===== src/rtl/rc4_pkg.sv =====
// Shared types and constants for the RC4 PRGA/decrypt stage.
// The character helper defines the plaintext alphabet: lower-case letters and space.
package rc4_pkg;

   typedef enum logic [3:0] {
      ST_IDLE,
      ST_SET_I,
      ST_RD_SI,
      ST_LAT_SI,
      ST_RD_SJ,
      ST_LAT_SJ,
      ST_WR_SI,
      ST_WR_SJ,
      ST_RD_F,
      ST_LAT_F,
      ST_WR_DEC,
      ST_DONE,
      ST_FAIL
   } prga_state_e;

   localparam logic [7:0] CHAR_SPACE = 8'h20;
   localparam logic [7:0] CHAR_LO    = 8'h61;
   localparam logic [7:0] CHAR_HI    = 8'h7A;

   function automatic logic is_msg_char(input logic [7:0] c);
      return (c == CHAR_SPACE) || ((c >= CHAR_LO) && (c <= CHAR_HI));
   endfunction

endpackage


===== src/rtl/prga_decrypt_fsm_if.sv =====
// Bus bundle between the PRGA/decrypt FSM (master) and its S memory, ROM, RAM and controller (slave).
interface prga_decrypt_fsm_if #(
   parameter int MSG_AW = 5
);
   logic              start;
   logic [7:0]        s_address;
   logic [7:0]        s_data;
   logic              s_wren;
   logic [7:0]        s_q;
   logic [MSG_AW-1:0] rom_address;
   logic [7:0]        rom_q;
   logic [MSG_AW-1:0] dec_address;
   logic [7:0]        dec_data;
   logic              dec_wren;
   logic              busy;
   logic              done;
   logic              key_valid;
   logic              key_invalid;

   modport master (
      input  start, s_q, rom_q,
      output s_address, s_data, s_wren, rom_address, dec_address, dec_data, dec_wren,
             busy, done, key_valid, key_invalid
   );

   modport slave (
      output start, s_q, rom_q,
      input  s_address, s_data, s_wren, rom_address, dec_address, dec_data, dec_wren,
             busy, done, key_valid, key_invalid
   );
endinterface


===== src/rtl/rc4_char_check.sv =====
// Combinational plaintext check: high when the byte is 'a'..'z' or space.
module rc4_char_check
   import rc4_pkg::*;
(
   input  logic [7:0] char_in,
   output logic       char_valid
);

   assign char_valid = is_msg_char(char_in);

endmodule


===== src/rtl/prga_decrypt_fsm.sv =====
// RC4 PRGA and decrypt stage: permutes S, XORs keystream with the encrypted ROM,
// writes plaintext to RAM and reports whether every byte is in the message alphabet.
module prga_decrypt_fsm
   import rc4_pkg::*;
#(
   parameter int MSG_LEN     = 32,
   parameter int MSG_AW      = 5,
   parameter int EARLY_ABORT = 1
) (
   input  logic               CLOCK_50,
   input  logic               reset_n,
   prga_decrypt_fsm_if.master bus
);

   localparam logic [MSG_AW-1:0] K_LAST   = MSG_AW'(MSG_LEN - 1);
   localparam bit                ABORT_EN = (EARLY_ABORT != 0);

   prga_state_e       state_q, state_d;
   logic [7:0]        i_q, i_d;
   logic [7:0]        j_q, j_d;
   logic [7:0]        si_q, si_d;
   logic [7:0]        sj_q, sj_d;
   logic [7:0]        f_q, f_d;
   logic [MSG_AW-1:0] k_q, k_d;
   logic              bad_q, bad_d;

   logic              f_valid;

   logic [7:0]        s_address_c;
   logic [7:0]        s_data_c;
   logic              s_wren_c;
   logic [MSG_AW-1:0] rom_address_c;
   logic [MSG_AW-1:0] dec_address_c;
   logic [7:0]        dec_data_c;
   logic              dec_wren_c;

   rc4_char_check u_char_check (
      .char_in    (f_q),
      .char_valid (f_valid)
   );

   always_ff @(posedge CLOCK_50 or negedge reset_n) begin
      if (!reset_n) begin
         state_q <= ST_IDLE;
         i_q     <= '0;
         j_q     <= '0;
         si_q    <= '0;
         sj_q    <= '0;
         f_q     <= '0;
         k_q     <= '0;
         bad_q   <= 1'b0;
      end else begin
         state_q <= state_d;
         i_q     <= i_d;
         j_q     <= j_d;
         si_q    <= si_d;
         sj_q    <= sj_d;
         f_q     <= f_d;
         k_q     <= k_d;
         bad_q   <= bad_d;
      end
   end

   always_comb begin
      state_d       = state_q;
      i_d           = i_q;
      j_d           = j_q;
      si_d          = si_q;
      sj_d          = sj_q;
      f_d           = f_q;
      k_d           = k_q;
      bad_d         = bad_q;
      s_address_c   = '0;
      s_data_c      = '0;
      s_wren_c      = 1'b0;
      rom_address_c = '0;
      dec_address_c = '0;
      dec_data_c    = '0;
      dec_wren_c    = 1'b0;

      case (state_q)
         ST_IDLE, ST_DONE, ST_FAIL: begin
            if (bus.start) begin
               i_d     = '0;
               j_d     = '0;
               k_d     = '0;
               bad_d   = 1'b0;
               state_d = ST_SET_I;
            end
         end
         ST_SET_I: begin
            i_d     = i_q + 8'd1;
            state_d = ST_RD_SI;
         end
         ST_RD_SI: begin
            s_address_c = i_q;
            state_d     = ST_LAT_SI;
         end
         ST_LAT_SI: begin
            si_d    = bus.s_q;
            j_d     = j_q + bus.s_q;
            state_d = ST_RD_SJ;
         end
         ST_RD_SJ: begin
            s_address_c = j_q;
            state_d     = ST_LAT_SJ;
         end
         ST_LAT_SJ: begin
            sj_d    = bus.s_q;
            state_d = ST_WR_SI;
         end
         // Swap from the latched copies; when i==j the second write restores the same value.
         ST_WR_SI: begin
            s_address_c = i_q;
            s_data_c    = sj_q;
            s_wren_c    = 1'b1;
            state_d     = ST_WR_SJ;
         end
         ST_WR_SJ: begin
            s_address_c = j_q;
            s_data_c    = si_q;
            s_wren_c    = 1'b1;
            state_d     = ST_RD_F;
         end
         ST_RD_F: begin
            s_address_c   = si_q + sj_q;
            rom_address_c = k_q;
            state_d       = ST_LAT_F;
         end
         ST_LAT_F: begin
            f_d     = bus.s_q ^ bus.rom_q;
            state_d = ST_WR_DEC;
         end
         ST_WR_DEC: begin
            dec_address_c = k_q;
            dec_data_c    = f_q;
            dec_wren_c    = 1'b1;
            if (!f_valid) begin
               bad_d = 1'b1;
            end
            if (!f_valid && ABORT_EN) begin
               state_d = ST_FAIL;
            end else if (k_q == K_LAST) begin
               state_d = ST_DONE;
            end else begin
               k_d     = k_q + 1'b1;
               state_d = ST_SET_I;
            end
         end
         default: state_d = ST_IDLE;
      endcase
   end

   assign bus.s_address   = s_address_c;
   assign bus.s_data      = s_data_c;
   assign bus.s_wren      = s_wren_c;
   assign bus.rom_address = rom_address_c;
   assign bus.dec_address = dec_address_c;
   assign bus.dec_data    = dec_data_c;
   assign bus.dec_wren    = dec_wren_c;
   assign bus.busy        = (state_q != ST_IDLE) && (state_q != ST_DONE) && (state_q != ST_FAIL);
   assign bus.done        = (state_q == ST_DONE) || (state_q == ST_FAIL);
   assign bus.key_valid   = (state_q == ST_DONE) && !bad_q;
   assign bus.key_invalid = (state_q == ST_FAIL) || ((state_q == ST_DONE) && bad_q);

endmodule

===== src/flat_wrapper.sv =====
// flat-port wrapper written by rule: the top's interface ports become plain ports
module prga_decrypt_fsm_flat import rc4_pkg::*;
#(
   parameter int MSG_LEN     = 32,
   parameter int MSG_AW      = 5,
   parameter int EARLY_ABORT = 1
)
  (CLOCK_50, reset_n, bus_start, bus_s_q, bus_rom_q, bus_s_address, bus_s_data, bus_s_wren, bus_rom_address, bus_dec_address, bus_dec_data, bus_dec_wren, bus_busy, bus_done, bus_key_valid, bus_key_invalid);
  prga_decrypt_fsm_if #(.MSG_AW(MSG_AW)) bus_i ();
  input  logic CLOCK_50;
  input  logic reset_n;
  input wire logic [$bits(bus_i.start)-1:0] bus_start;
  input wire logic [$bits(bus_i.s_q)-1:0] bus_s_q;
  input wire logic [$bits(bus_i.rom_q)-1:0] bus_rom_q;
  output wire logic [$bits(bus_i.s_address)-1:0] bus_s_address;
  output wire logic [$bits(bus_i.s_data)-1:0] bus_s_data;
  output wire logic [$bits(bus_i.s_wren)-1:0] bus_s_wren;
  output wire logic [$bits(bus_i.rom_address)-1:0] bus_rom_address;
  output wire logic [$bits(bus_i.dec_address)-1:0] bus_dec_address;
  output wire logic [$bits(bus_i.dec_data)-1:0] bus_dec_data;
  output wire logic [$bits(bus_i.dec_wren)-1:0] bus_dec_wren;
  output wire logic [$bits(bus_i.busy)-1:0] bus_busy;
  output wire logic [$bits(bus_i.done)-1:0] bus_done;
  output wire logic [$bits(bus_i.key_valid)-1:0] bus_key_valid;
  output wire logic [$bits(bus_i.key_invalid)-1:0] bus_key_invalid;
  assign bus_i.start = bus_start;
  assign bus_i.s_q = bus_s_q;
  assign bus_i.rom_q = bus_rom_q;
  assign bus_s_address = bus_i.s_address;
  assign bus_s_data = bus_i.s_data;
  assign bus_s_wren = bus_i.s_wren;
  assign bus_rom_address = bus_i.rom_address;
  assign bus_dec_address = bus_i.dec_address;
  assign bus_dec_data = bus_i.dec_data;
  assign bus_dec_wren = bus_i.dec_wren;
  assign bus_busy = bus_i.busy;
  assign bus_done = bus_i.done;
  assign bus_key_valid = bus_i.key_valid;
  assign bus_key_invalid = bus_i.key_invalid;
  prga_decrypt_fsm #(.MSG_LEN(MSG_LEN), .MSG_AW(MSG_AW), .EARLY_ABORT(EARLY_ABORT)) u_core (.CLOCK_50(CLOCK_50), .reset_n(reset_n), .bus(bus_i));
endmodule

===== config.mk =====
export PLATFORM = ihp-sg13g2
export DESIGN_NAME = prga_decrypt_fsm_flat
export DESIGN_NICKNAME = d
export VERILOG_FILES = /design/src/rtl/rc4_pkg.sv /design/src/rtl/prga_decrypt_fsm_if.sv /design/src/rtl/rc4_char_check.sv /design/src/rtl/prga_decrypt_fsm.sv /design/src/flat_wrapper.sv
export SDC_FILE = /design/constraint.sdc
export NUM_CORES = 1
export LEC_CHECK = 0
export ABC_AREA = 1
export BUFFER_PORTS_ARGS = -buffer_cell sg13g2_buf_2
export CAP_MARGIN = 20
export CORE_ASPECT_RATIO = 1.2
export CORE_MARGIN = 20
export CORE_UTILIZATION = 45
export DETAILED_ROUTE_END_ITERATION = 16
export GPL_ROUTABILITY_DRIVEN = 0
export GPL_TIMING_DRIVEN = 0
export PLACE_DENSITY = 0.68
export SLEW_MARGIN = 20
export SYNTH_ARGS = -nofsm -noshare
export SYNTH_HDL_FRONTEND = slang
export SYNTH_SLANG_ARGS = --single-unit

===== constraint.sdc =====
create_clock -name CLOCK_50 -period 1.49 [get_ports CLOCK_50]
set_input_delay 0.3725 -clock CLOCK_50 [delete_from_list [all_inputs] [get_ports CLOCK_50]]
set_output_delay 0.3725 -clock CLOCK_50 [all_outputs]
set_load 0.1 [all_outputs]

==> reports/metrics.csv, run 1 <==
metric,value,unit
# hold bufs at CTS,0,
floorplan core area,0.0118,sq mm
"flops & latches, synth",50,
critical path launch point type,register,
max-cap violations,0,
port bufs,58,
CTS buffer count,9,
final wirelength,14.6,mm
routed via count,3333,
HPWL Detailed,9.77,mm
Yosys top cell by area,dfrbpq_1,
Metal3 WL post-DR,5.35,mm
Leakage,312,nW
run status,"finished, violations left",
type of the most critical hold path,reg2reg,
clk slew on worst S/H paths,50,ps
Worst EP required,1120,ps
Fin Clk Skew,6.34,ps
Synth Area per Inst,13.2,sq um
Final Hold Viols,0,
Gate Count Post-Synth,421,
Worst Tran Pin Value,252,ps
Area Overhead vs Synth,45.0,%
synthesized cell area,0.00556,sq mm
Tcrit/Tclk final,124,%
total track usage,8.34,%
Worst Path Arrival,1470,ps
clock sinks,50,
Util after Layout,68.2,%
setup_tns,-4250,ps
fraction of layout cells with a size suffix above 1,31.0,%
Metal2 Wirelength,8.18,mm
final instance area,0.00806,sq mm
synth top area cells,"dfrbpq_1 (44%), nand2_1 (11%), o21ai_1 (8.5%), nor2_1 (7.6%), inv_1 (5.1%)",
unrepaired setup endpoints after global routing,yes,
global-route wire length before repair,21.1,mm
largest net degree at the start of global routing,9,
Reg-to-Reg Start,u_core.state_q[3],
Max transition margin,89.9,%
fillcell total,558,
sequential cell area fraction in the yosys report,44.1,%
final setup vio count,40,
H-tree depth,3,
Die X,141,um
hold_sp,u_core.i_q[7],
Final ANT Viol Nets,0,
Synth Warn #,1,
detailed-route DRC error count,0,
Vias per Instance,5.71,
antenna violations before repair,0,
Synth top area share,44.1,%
CP Capture Type,output pin,
post-synthesis net count,440,
Placed Area,0.00634,sq mm
failing checks,setup timing,
Crit Path Max Fanout,4,
CTS tree,done,
die span in y,162,um
vias in the first global route,3139,
DR pass1 iterations,4,
Max IR drop VDD,11.2,mV
fmax,543,MHz
post-layout worst setup margin,-352,ps
Metal4 Routed Length,1.11,mm
pwr dens,884,mW/mm^2
DR iter-0 viols,266,
Starting Density,47.0,%
Root Driver,buf_4,
tap cells,0,
GRT Residual Overflow,0,
Nets,598,
register area,0.00246,sq mm
row count,31,
Critical Path Start,u_core.si_q[2],
Routed wire per std cell,25.1,um
crit path kind,reg2out,
area occupied by multi-input gates,0.00288,sq mm
Bufs on Longest Clock Path,2,
insertion delay to the later sink of the worst-skew pair,240,ps
minimum clock period,1840,ps
max-fanout violation count,0,
I/O Pins,59,
Slew Limit Fails,0,
Yosys cell types,25,
antenna diode count,0,
die area,0.0229,sq mm
-- cells in the final DEF (no fill, tap or decap), types with 17 or more instances in the layout --
cell type and count:
a21oi_1 17, buf_1 65, buf_2 32, buf_8 53, dfrbpq_1 43, inv_1 55
nand2_1 75, nand2_2 27, nor2_1 35, nor2_2 32, o21ai_1 52, xor2_1 19
-- kinds of logic (layout without fill, tap and decap cells) --
group / count (synthesis) / count (layout) / share of synthesized area, %
buf+inv: 65 / 228 / 6.92
xor+xnor: 21 / 21 / 5.49
flops: 50 / 50 / 44.1
compound gates: 87 / 87 / 14.9
mux: 1 / 1 / 0.327
simple gates: 197 / 197 / 28.3
-- layer usage --
layer / global-route usage [%] / up-vias / share of wire (%)
Metal5: 0 / - / 0
Metal4: 0.876 / 0 / 7.6
Metal3: 11.0 / 146 / 37
Metal2: 23.1 / 1485 / 56
Metal1: - / 1702 / -
-- layout make-up --
type | count | share of cell area, %
buffer | 7 | 1.53
clock buffer | 10 | 1.71
clock inverter | 6 | 0.405
inverter | 58 | 4.30
multi-input combinational | 306 | 35.7
sequential | 50 | 30.6
timing repair buffer | 147 | 25.8
-- worst paths after layout --
| path | endpoint | slack, ps | depth (start not counted) |
|---|---|---|---|
| min reg2reg | u_core.i_q[7] | 300 | 1 |
| min in group asynchronous | u_core.state_q[3] | 490 | 2 |
| max reg2reg | u_core.k_q[4] | -20 | 15 |
| max in group asynchronous | u_core.state_q[2] | 690 | 3 |
| min | u_core.i_q[7] | 300 | 1 |
| max | bus_s_address[7] | -350 | 14 |
-- report_power, final --
part	internal, mW	switching [mW]
Clock	0.243	0.325
Sequential	2.59	0.297
Combinational	1.42	2.25
Total	4.25	2.87
-- flip-flops by register name, summed over array words and instances (netlist names) --
signal / count
u_core.f_q: 8
u_core.k_q: 5
u_core.sj_q: 8
u_core.state_q: 4
u_core.j_q: 8
u_core.i_q: 8
u_core.bad_q: 1
u_core.si_q: 8
-- through the flow --
step	power (mW)	hold slack (ps)	setup WS [ps]	instances
floorplan	4.94	266	-419	421
global placement	5.50	279	-179	479
detailed placement	5.60	289	-209	495
CTS	6.83	305	-351	561
global route	7.51	328	-478	584
finish	7.12	301	-352	584
-- synth_stat cells --
cell type	number
o21ai_1	52
nand2_2	14
a21oi_2	1
a22oi_1	10
nand2_1	88
nor2_1	58
nand2b_1	2
inv_2	4
a21o_1	3
buf_1	7
nor2_2	9
xnor2_1	2
nor2b_1	4
dfrbpq_1	50
nand3_1	13
inv_1	52
and2_1	2
a221oi_1	1
mux2_1	1
a21oi_1	20
inv_4	2
nand4_1	1
nor2b_2	1
nor3_1	5
xor2_1	19
-- what timing repair did --
| item | in CTS | in global routing |
|---|---|---|
| gates cloned | 0 | 0 |
| gates resized for setup | 111 | 36 |
| setup buffers | 50 | 43 |
| pin swaps | 12 | 37 |
| endpoints found under the setup margin | 35 | 62 |
-- critical path: stages, from the launching register on --
cell,delay (ps)
dfrbpq_1,240
xor2_1,180
nand2_2,90
nand2_2,50
nand2_2,50
nand2_2,50
nand2_2,50
nand2_2,50
nand2_2,60
nand2_2,50
nand2_2,60
nand3_1,50
nand3_1,100
nand2_2,50
buf_8,110
Note: power is estimated with default switching activity, not from simulation.
==> run 2, diff against run 1 <==
--- a/config.mk
+++ b/config.mk
@@ -8,13 +8,15 @@
 export ABC_AREA = 1
 export BUFFER_PORTS_ARGS = -buffer_cell sg13g2_buf_2
 export CAP_MARGIN = 20
+export CELL_PAD_IN_SITES_DETAIL_PLACEMENT = 0
+export CELL_PAD_IN_SITES_GLOBAL_PLACEMENT = 2
 export CORE_ASPECT_RATIO = 1.2
 export CORE_MARGIN = 20
-export CORE_UTILIZATION = 45
+export CORE_UTILIZATION = 35
 export DETAILED_ROUTE_END_ITERATION = 16
 export GPL_ROUTABILITY_DRIVEN = 0
 export GPL_TIMING_DRIVEN = 0
-export PLACE_DENSITY = 0.68
+export PLACE_DENSITY = 0.83
 export SLEW_MARGIN = 20
 export SYNTH_ARGS = -nofsm -noshare
 export SYNTH_HDL_FRONTEND = slang
==> constraint.sdc (replaced) <==
create_clock -name CLOCK_50 -period 1.7 [get_ports CLOCK_50]
set_input_delay 0.425 -clock CLOCK_50 [delete_from_list [all_inputs] [get_ports CLOCK_50]]
set_output_delay 0.425 -clock CLOCK_50 [all_outputs]
set_load 0.1 [all_outputs]
==> run 2 against run 1 <==
Against the previous run:
- the run still ends with setup timing unresolved
- largest power group unchanged
- combinational power is 20% lower
- critical endpoint unchanged
- register-to-register slack better by 310 ps
- via count is 8.2% lower
- clock skew is 1.2 ps lower
- sequential cell count stayed put
- final area is 9.7% lower
- first-iteration DRC count is 45% lower
- die area is 21% higher
- setup slack better by 150 ps
- clock power is 15% lower
- wire length is 5.9% lower
- non-clock buffer count is 32 lower
==> reports/metrics.csv, run 2 (same netlist as run 1, synthesis figures left out) <==
metric,value,unit,change
run status,"finished, violations left",,
failing checks,setup timing,,
die area,0.0276,sq mm,+21%
setup_tns,-544,ps,+3710 ps
most frequent cells in the layout,"nand2_1 (78), inv_1 (55), buf_1 (53), o21ai_1 (52), nor2_1 (43)",,
Tcrit/Tclk final,112,%,
Root Driver,buf_4,,
CP Capture Type,output pin,,
Max transition margin,88.8,%,-1.2 points
clock sinks,50,,unchanged
Nets,566,,-5.4%
minimum clock period,1900,ps,
unrepaired setup endpoints after global routing,yes,,
Fin Clk Skew,5.11,ps,-1.23 ps
clk slew on worst S/H paths,50,ps,about the same
detailed-route DRC error count,0,,unchanged
total power,5.93,mW,-17%
antenna violations before repair,0,,unchanged
Area Overhead vs Synth,31.0,%,
I/O Pins,59,,unchanged
Worst Path Arrival,1480,ps,about the same
Crit-path slowest cell,dfrbpq_2,,
max-fanout violation count,0,,unchanged
Placed Area,0.00630,sq mm,-0.57%
critical path launch point type,register,,
DR iter-0 viols,145,,-45%
fillcell total,949,,+70%
Die X,155,um,+9.6%
post-layout worst setup margin,-204,ps,+147 ps
final setup vio count,4,,-90%
routed via count,3060,,-8.2%
H-tree depth,3,,unchanged
antenna diode count,0,,unchanged
Vias per Instance,5.55,,-2.7%
Crit Path Max Fanout,3,,-1
register area,0.00246,sq mm,about the same
final instance area,0.00728,sq mm,-9.7%
"Cell Chain, Critical Path",nand2_2 -> o21ai_1 -> nand2_2 -> nand2_2 -> nand2_2 -> nand2_2 -> nand2_2 -> nand2_2 -> nand2_2 -> nand2_2 -> nand2_2 -> nand2_2 -> nand2_2 -> nand3_1 -> nand2_2 -> buf_8,,
Worst EP required,1270,ps,+150 ps
CTS buffer count,9,,unchanged
"most common cell after layout, fill and taps aside",nand2_1,,
Final ANT Viol Nets,0,,unchanged
Most common cell on crit path,nand2_2,,
pwr dens,815,mW/mm^2,-7.8%
Fin Hold WS,302,ps,+1.17 ps
Worst R2R Setup Slack,290,ps,+310 ps
die span in y,178,um,+10%
tap cells,0,,unchanged
Final Hold Viols,0,,unchanged
Max IR drop VDD,10.1,mV,-10%
floorplan core area,0.0152,sq mm,+28%
crit path kind,reg2out,,
row count,35,,+13%
max-cap violations,0,,unchanged
fmax,525,MHz,
Slew Limit Fails,0,,unchanged
Leakage,536,nW,+72%
Metal3 WL post-DR,5.68,mm,+6.2%
fraction of layout cells with a size suffix above 1,26.5,%,-4.5 points
largest net degree at the start of global routing,9,,unchanged
Place WS,-101,ps,+108 ps
Metal4 Routed Length,221,um,-80%
Routed wire per std cell,25.0,um,-0.27%
Top delay family on crit path,simple AND/OR/NAND/NOR gates,,
final wirelength,13.8,mm,-5.9%
Metal2 Wirelength,7.86,mm,-3.9%
CTS tree,done,,
area occupied by multi-input gates,0.00282,sq mm,-2.1%
global-route wire length before repair,21.0,mm,-0.54%
peak per-stage delay on the critical path,200,ps,-40 ps
Bufs on Longest Clock Path,2,,unchanged
HPWL Detailed,10.6,mm,+8.0%
vias in the first global route,3055,,-2.7%
type of the most critical hold path,reg2reg,,
Worst Tran Pin Value,282,ps,+29.3 ps
GRT Residual Overflow,0,,unchanged
Starting Density,36.6,%,-10 points
total track usage,6.90,%,-1.4 points
port bufs,58,,unchanged
DR pass1 iterations,4,,unchanged
insertion delay to the later sink of the worst-skew pair,230,ps,about the same
Critical path buffers and inverters,1,,unchanged
[run 2: changes by cell type in the layout (fill, tap and decap cells not counted), moves of 2 or more]
cell	delta
a21oi_2	-2
buf_4	+4
buf_2	+4
a21oi_1	+2
nor2_1	+8
buf_1	-12
buf_8	-27
nand2_1	+3
nand2_2	-3
buf_16	-2
nor2_2	-8
[run 2: area by class of cell]
type	count	share of cell area [%]
Multi-Input combinational cell	306	38.7
Timing Repair Buffer	115	19.2
Sequential cell	50	33.8
Buffer	7	1.22
Clock inverter	6	0.449
Inverter	58	4.76
Clock buffer	9	1.79
[run 2: through the flow]
stage	util, %	std cells
after floorplan	-	421
after global placement	40.7	479
after detailed placement	41.5	495
after CTS	46.3	534
after global routing	48.0	551
final	48.0	551
[run 2: path summary, 6_finish.rpt]
path / cells past startpoint / from / end
worst max-delay path: 16 / u_core.si_q[0] / bus_s_address[7]
worst min-delay path: 1 / u_core.i_q[7] / u_core.i_q[7]
worst max register to register: 6 / u_core.state_q[0] / u_core.sj_q[5]
worst min register to register: 1 / u_core.i_q[7] / u_core.i_q[7]
max in group asynchronous: 4 / reset_n / u_core.f_q[4]
min in group asynchronous: 3 / reset_n / u_core.j_q[4]
[run 2: worst reg2reg max path, stage by stage, from the launching register on]
cell and delay [ps]:
dfrbpq_2 220, inv_1 50, nor2_1 180, nand2_1 310, buf_1 180, buf_1 210
o21ai_1 130
[run 2: layer usage]
layer / share of wire (%) / vias up / GRT usage [%]
Metal1: - / 1636 / -
Metal2: 57 / 1380 / 18.6
Metal3: 41 / 42 / 10.1
Metal4: 1.6 / 2 / 0
Metal5: 0.044 / - / 0
[run 2: where the power goes]
part	total [mW]	internal, mW	switching, mW
Clock	0.483	0.206	0.277
Combinational	2.92	1.06	1.86
Sequential	2.53	2.27	0.256
Total	5.93	3.54	2.40
[run 2: repair_timing]
item                       in CTS  in global routing
setup endpoints to repair      29                 31
resized for setup              59                 21
setup buffers                  46                 23
hold buffers                    0                  0
pin swaps                      12                 18
==> run 3, diff against run 2 <==
--- a/config.mk
+++ b/config.mk
@@ -11,12 +11,12 @@
 export CELL_PAD_IN_SITES_DETAIL_PLACEMENT = 0
 export CELL_PAD_IN_SITES_GLOBAL_PLACEMENT = 2
 export CORE_ASPECT_RATIO = 1.2
-export CORE_MARGIN = 20
 export CORE_UTILIZATION = 35
 export DETAILED_ROUTE_END_ITERATION = 16
 export GPL_ROUTABILITY_DRIVEN = 0
 export GPL_TIMING_DRIVEN = 0
 export PLACE_DENSITY = 0.83
+export SETUP_SLACK_MARGIN = 0.02
 export SLEW_MARGIN = 20
 export SYNTH_ARGS = -nofsm -noshare
 export SYNTH_HDL_FRONTEND = slang
==> run 3 against run 2 <==
Against the previous run:
- the run still ends with setup timing unresolved
- setup slack lost 18 ps
- final cell count is 0.18% higher
- die area down 5.9%
- register-to-register slack lost 110 ps
- combinational power rose by 2%
- sequential share of layout area shrank 0.25 points
- first-iteration DRC count decreased by 2.1%
- non-clock buffer count increased by 1
- worst hold slack got worse by 3.3 ps
- final area grew 0.67%
==> reports/metrics.csv, run 3 (same netlist as run 1, synthesis figures left out) <==
metric,value,unit,change
Final ANT Viol Nets,0,,unchanged
most frequent cells in the layout,"nand2_1 (75), inv_1 (55), buf_1 (54), o21ai_1 (52), nor2_1 (44)",,
setup_tns,-642,ps,-98.1 ps
Final Hold Viols,0,,unchanged
"most common cell after layout, fill and taps aside",nand2_1,,
Non-Filler Instances,552,,+0.18%
die span in y,173,um,-2.8%
row count,36,,+2.9%
Fin Clk Skew,7.02,ps,+1.91 ps
CTS tree,done,,
fmax,520,MHz,-0.95%
Area Overhead vs Synth,31.9,%,
Max IR drop VDD,11.0,mV,+9.0%
Routed wire per std cell,24.2,um,-3.0%
vias in the first global route,3001,,-1.8%
DR iter-0 viols,142,,-2.1%
antenna diode count,0,,unchanged
Fin Hold WS,299,ps,-3.27 ps
insertion delay to the later sink of the worst-skew pair,240,ps,about the same
critical path launch point type,register,,
type of the most critical hold path,reg2reg,,
run status,"finished, violations left",,
DR pass1 iterations,4,,unchanged
Hold Path Depth,1,,unchanged
Bufs on Longest Clock Path,2,,unchanged
CP Capture Type,output pin,,
I/O Pins,59,,unchanged
unrepaired setup endpoints after global routing,yes,,
Worst Tran Pin Value,274,ps,-7.48 ps
Worst Path Arrival,1500,ps,+20 ps
final setup vio count,4,,unchanged
total track usage,6.96,%,+0.059 points
clock sinks,50,,unchanged
largest net degree at the start of global routing,9,,unchanged
Starting Density,35.6,%,-1.0 points
Reg-to-Reg Start,u_core.state_q[3],,
pwr dens,815,mW/mm^2,about the same
detailed-route DRC error count,0,,unchanged
post-layout worst setup margin,-223,ps,-18.3 ps
final wirelength,13.4,mm,-2.8%
Placed Instances,495,,unchanged
Crit Path Max Fanout,3,,unchanged
max-fanout violation count,0,,unchanged
Root Driver,buf_4,,
Reg2Reg Depth,8,,+2
tap cells,0,,unchanged
HPWL Detailed,10.3,mm,-2.2%
# hold bufs at CTS,0,,unchanged
Placed Area,0.00630,sq mm,unchanged
antenna violations before repair,0,,unchanged
minimum clock period,1920,ps,+18.3 ps
final instance area,0.00733,sq mm,+0.67%
Vias per Instance,5.51,,-0.87%
CTS buffer count,9,,unchanged
Slew Limit Fails,0,,unchanged
GRT Residual Overflow,0,,unchanged
failing checks,setup timing,,
Max transition margin,89.1,%,+0.30 points
routed via count,3039,,-0.69%
die area,0.0260,sq mm,-5.9%
max-cap violations,0,,unchanged
Die X,150,um,-3.2%
global-route wire length before repair,20.4,mm,-2.8%
H-tree depth,3,,unchanged
fraction of layout cells with a size suffix above 1,26.8,%,+0.31 points
floorplan core area,0.0156,sq mm,+2.9%
Tcrit/Tclk final,113,%,+1.1 points
Nets,567,,+0.18%
Place WS,-79.5,ps,+21.6 ps
port bufs,58,,unchanged
clk slew on worst S/H paths,50,ps,about the same
hold_sp,u_core.i_q[7],,
crit path kind,reg2out,,
Worst EP required,1270,ps,about the same
Critical Path Start,u_core.si_q[1],,
Leakage,558,nW,+4.2%
run 3: cell count changes in the layout (fill, tap and decap cells not counted), sizes merged:
cell / before / now
buf: 131 / 132
run 3: per-layer routing:
metal   routed length [um]  vias up  track usage, %
Metal1                   -     1639               -
Metal2                7730     1345            18.7
Metal3                5270       55            9.70
Metal4                 381        0           0.219
Metal5                   0        -               0
run 3: repair_timing:
| item | CTS | global route |
|---|---|---|
| endpoints found under the setup margin | 29 | 34 |
| pin swaps | 7 | 21 |
| gates resized for setup | 63 | 24 |
| setup buffers | 28 | 24 |
run 3: critical path, cell delays in order (launching register included):
cell and delay (ps):
dfrbpq_2 210, nor2_2 40, o21ai_1 190, nand2_2 100, nand2_2 50, nand2_2 60, nand2_2 40, nand2_2 50
nand2_2 40, nand2_2 50, nand2_2 40, nand2_2 60, nand2_2 40, nand2_2 40, nand3_1 50, nand2_2 60
buf_8 110
run 3: stage by stage:
| stage | power [mW] | util [%] |
|---|---|---|
| floorplan | 4.32 | - |
| global placement | 4.84 | 39.6 |
| detailed placement | 4.92 | 40.4 |
| CTS | 5.85 | 45.3 |
| global route | 6.32 | 46.9 |
| finish | 5.97 | 46.9 |
run 3: worst paths after layout:
kind | slack (ps) | to
max | -220 | bus_s_address[7]
min | 300 | u_core.i_q[7]
max reg2reg | 180 | u_core.j_q[5]
min reg2reg | 300 | u_core.i_q[7]
max in group asynchronous | 630 | u_core.i_q[0]
min in group asynchronous | 680 | u_core.state_q[2]
run 3: cell type report:
| class | count | area (sq um) |
|---|---|---|
| clock inverter | 6 | 32.7 |
| fill | 983 | 8280 |
| inverter | 58 | 357 |
| buffer | 7 | 88.9 |
| clock buffer | 9 | 131 |
| sequential | 50 | 2460 |
| timing repair buffer | 116 | 1430 |
| multi-input combinational | 306 | 2830 |
run 3: report_power, final:
| part | switching (mW) | total [mW] | internal [mW] |
|---|---|---|---|
| Clock | 0.274 | 0.480 | 0.206 |
| Sequential | 0.254 | 2.52 | 2.27 |
| Combinational | 1.88 | 2.97 | 1.09 |
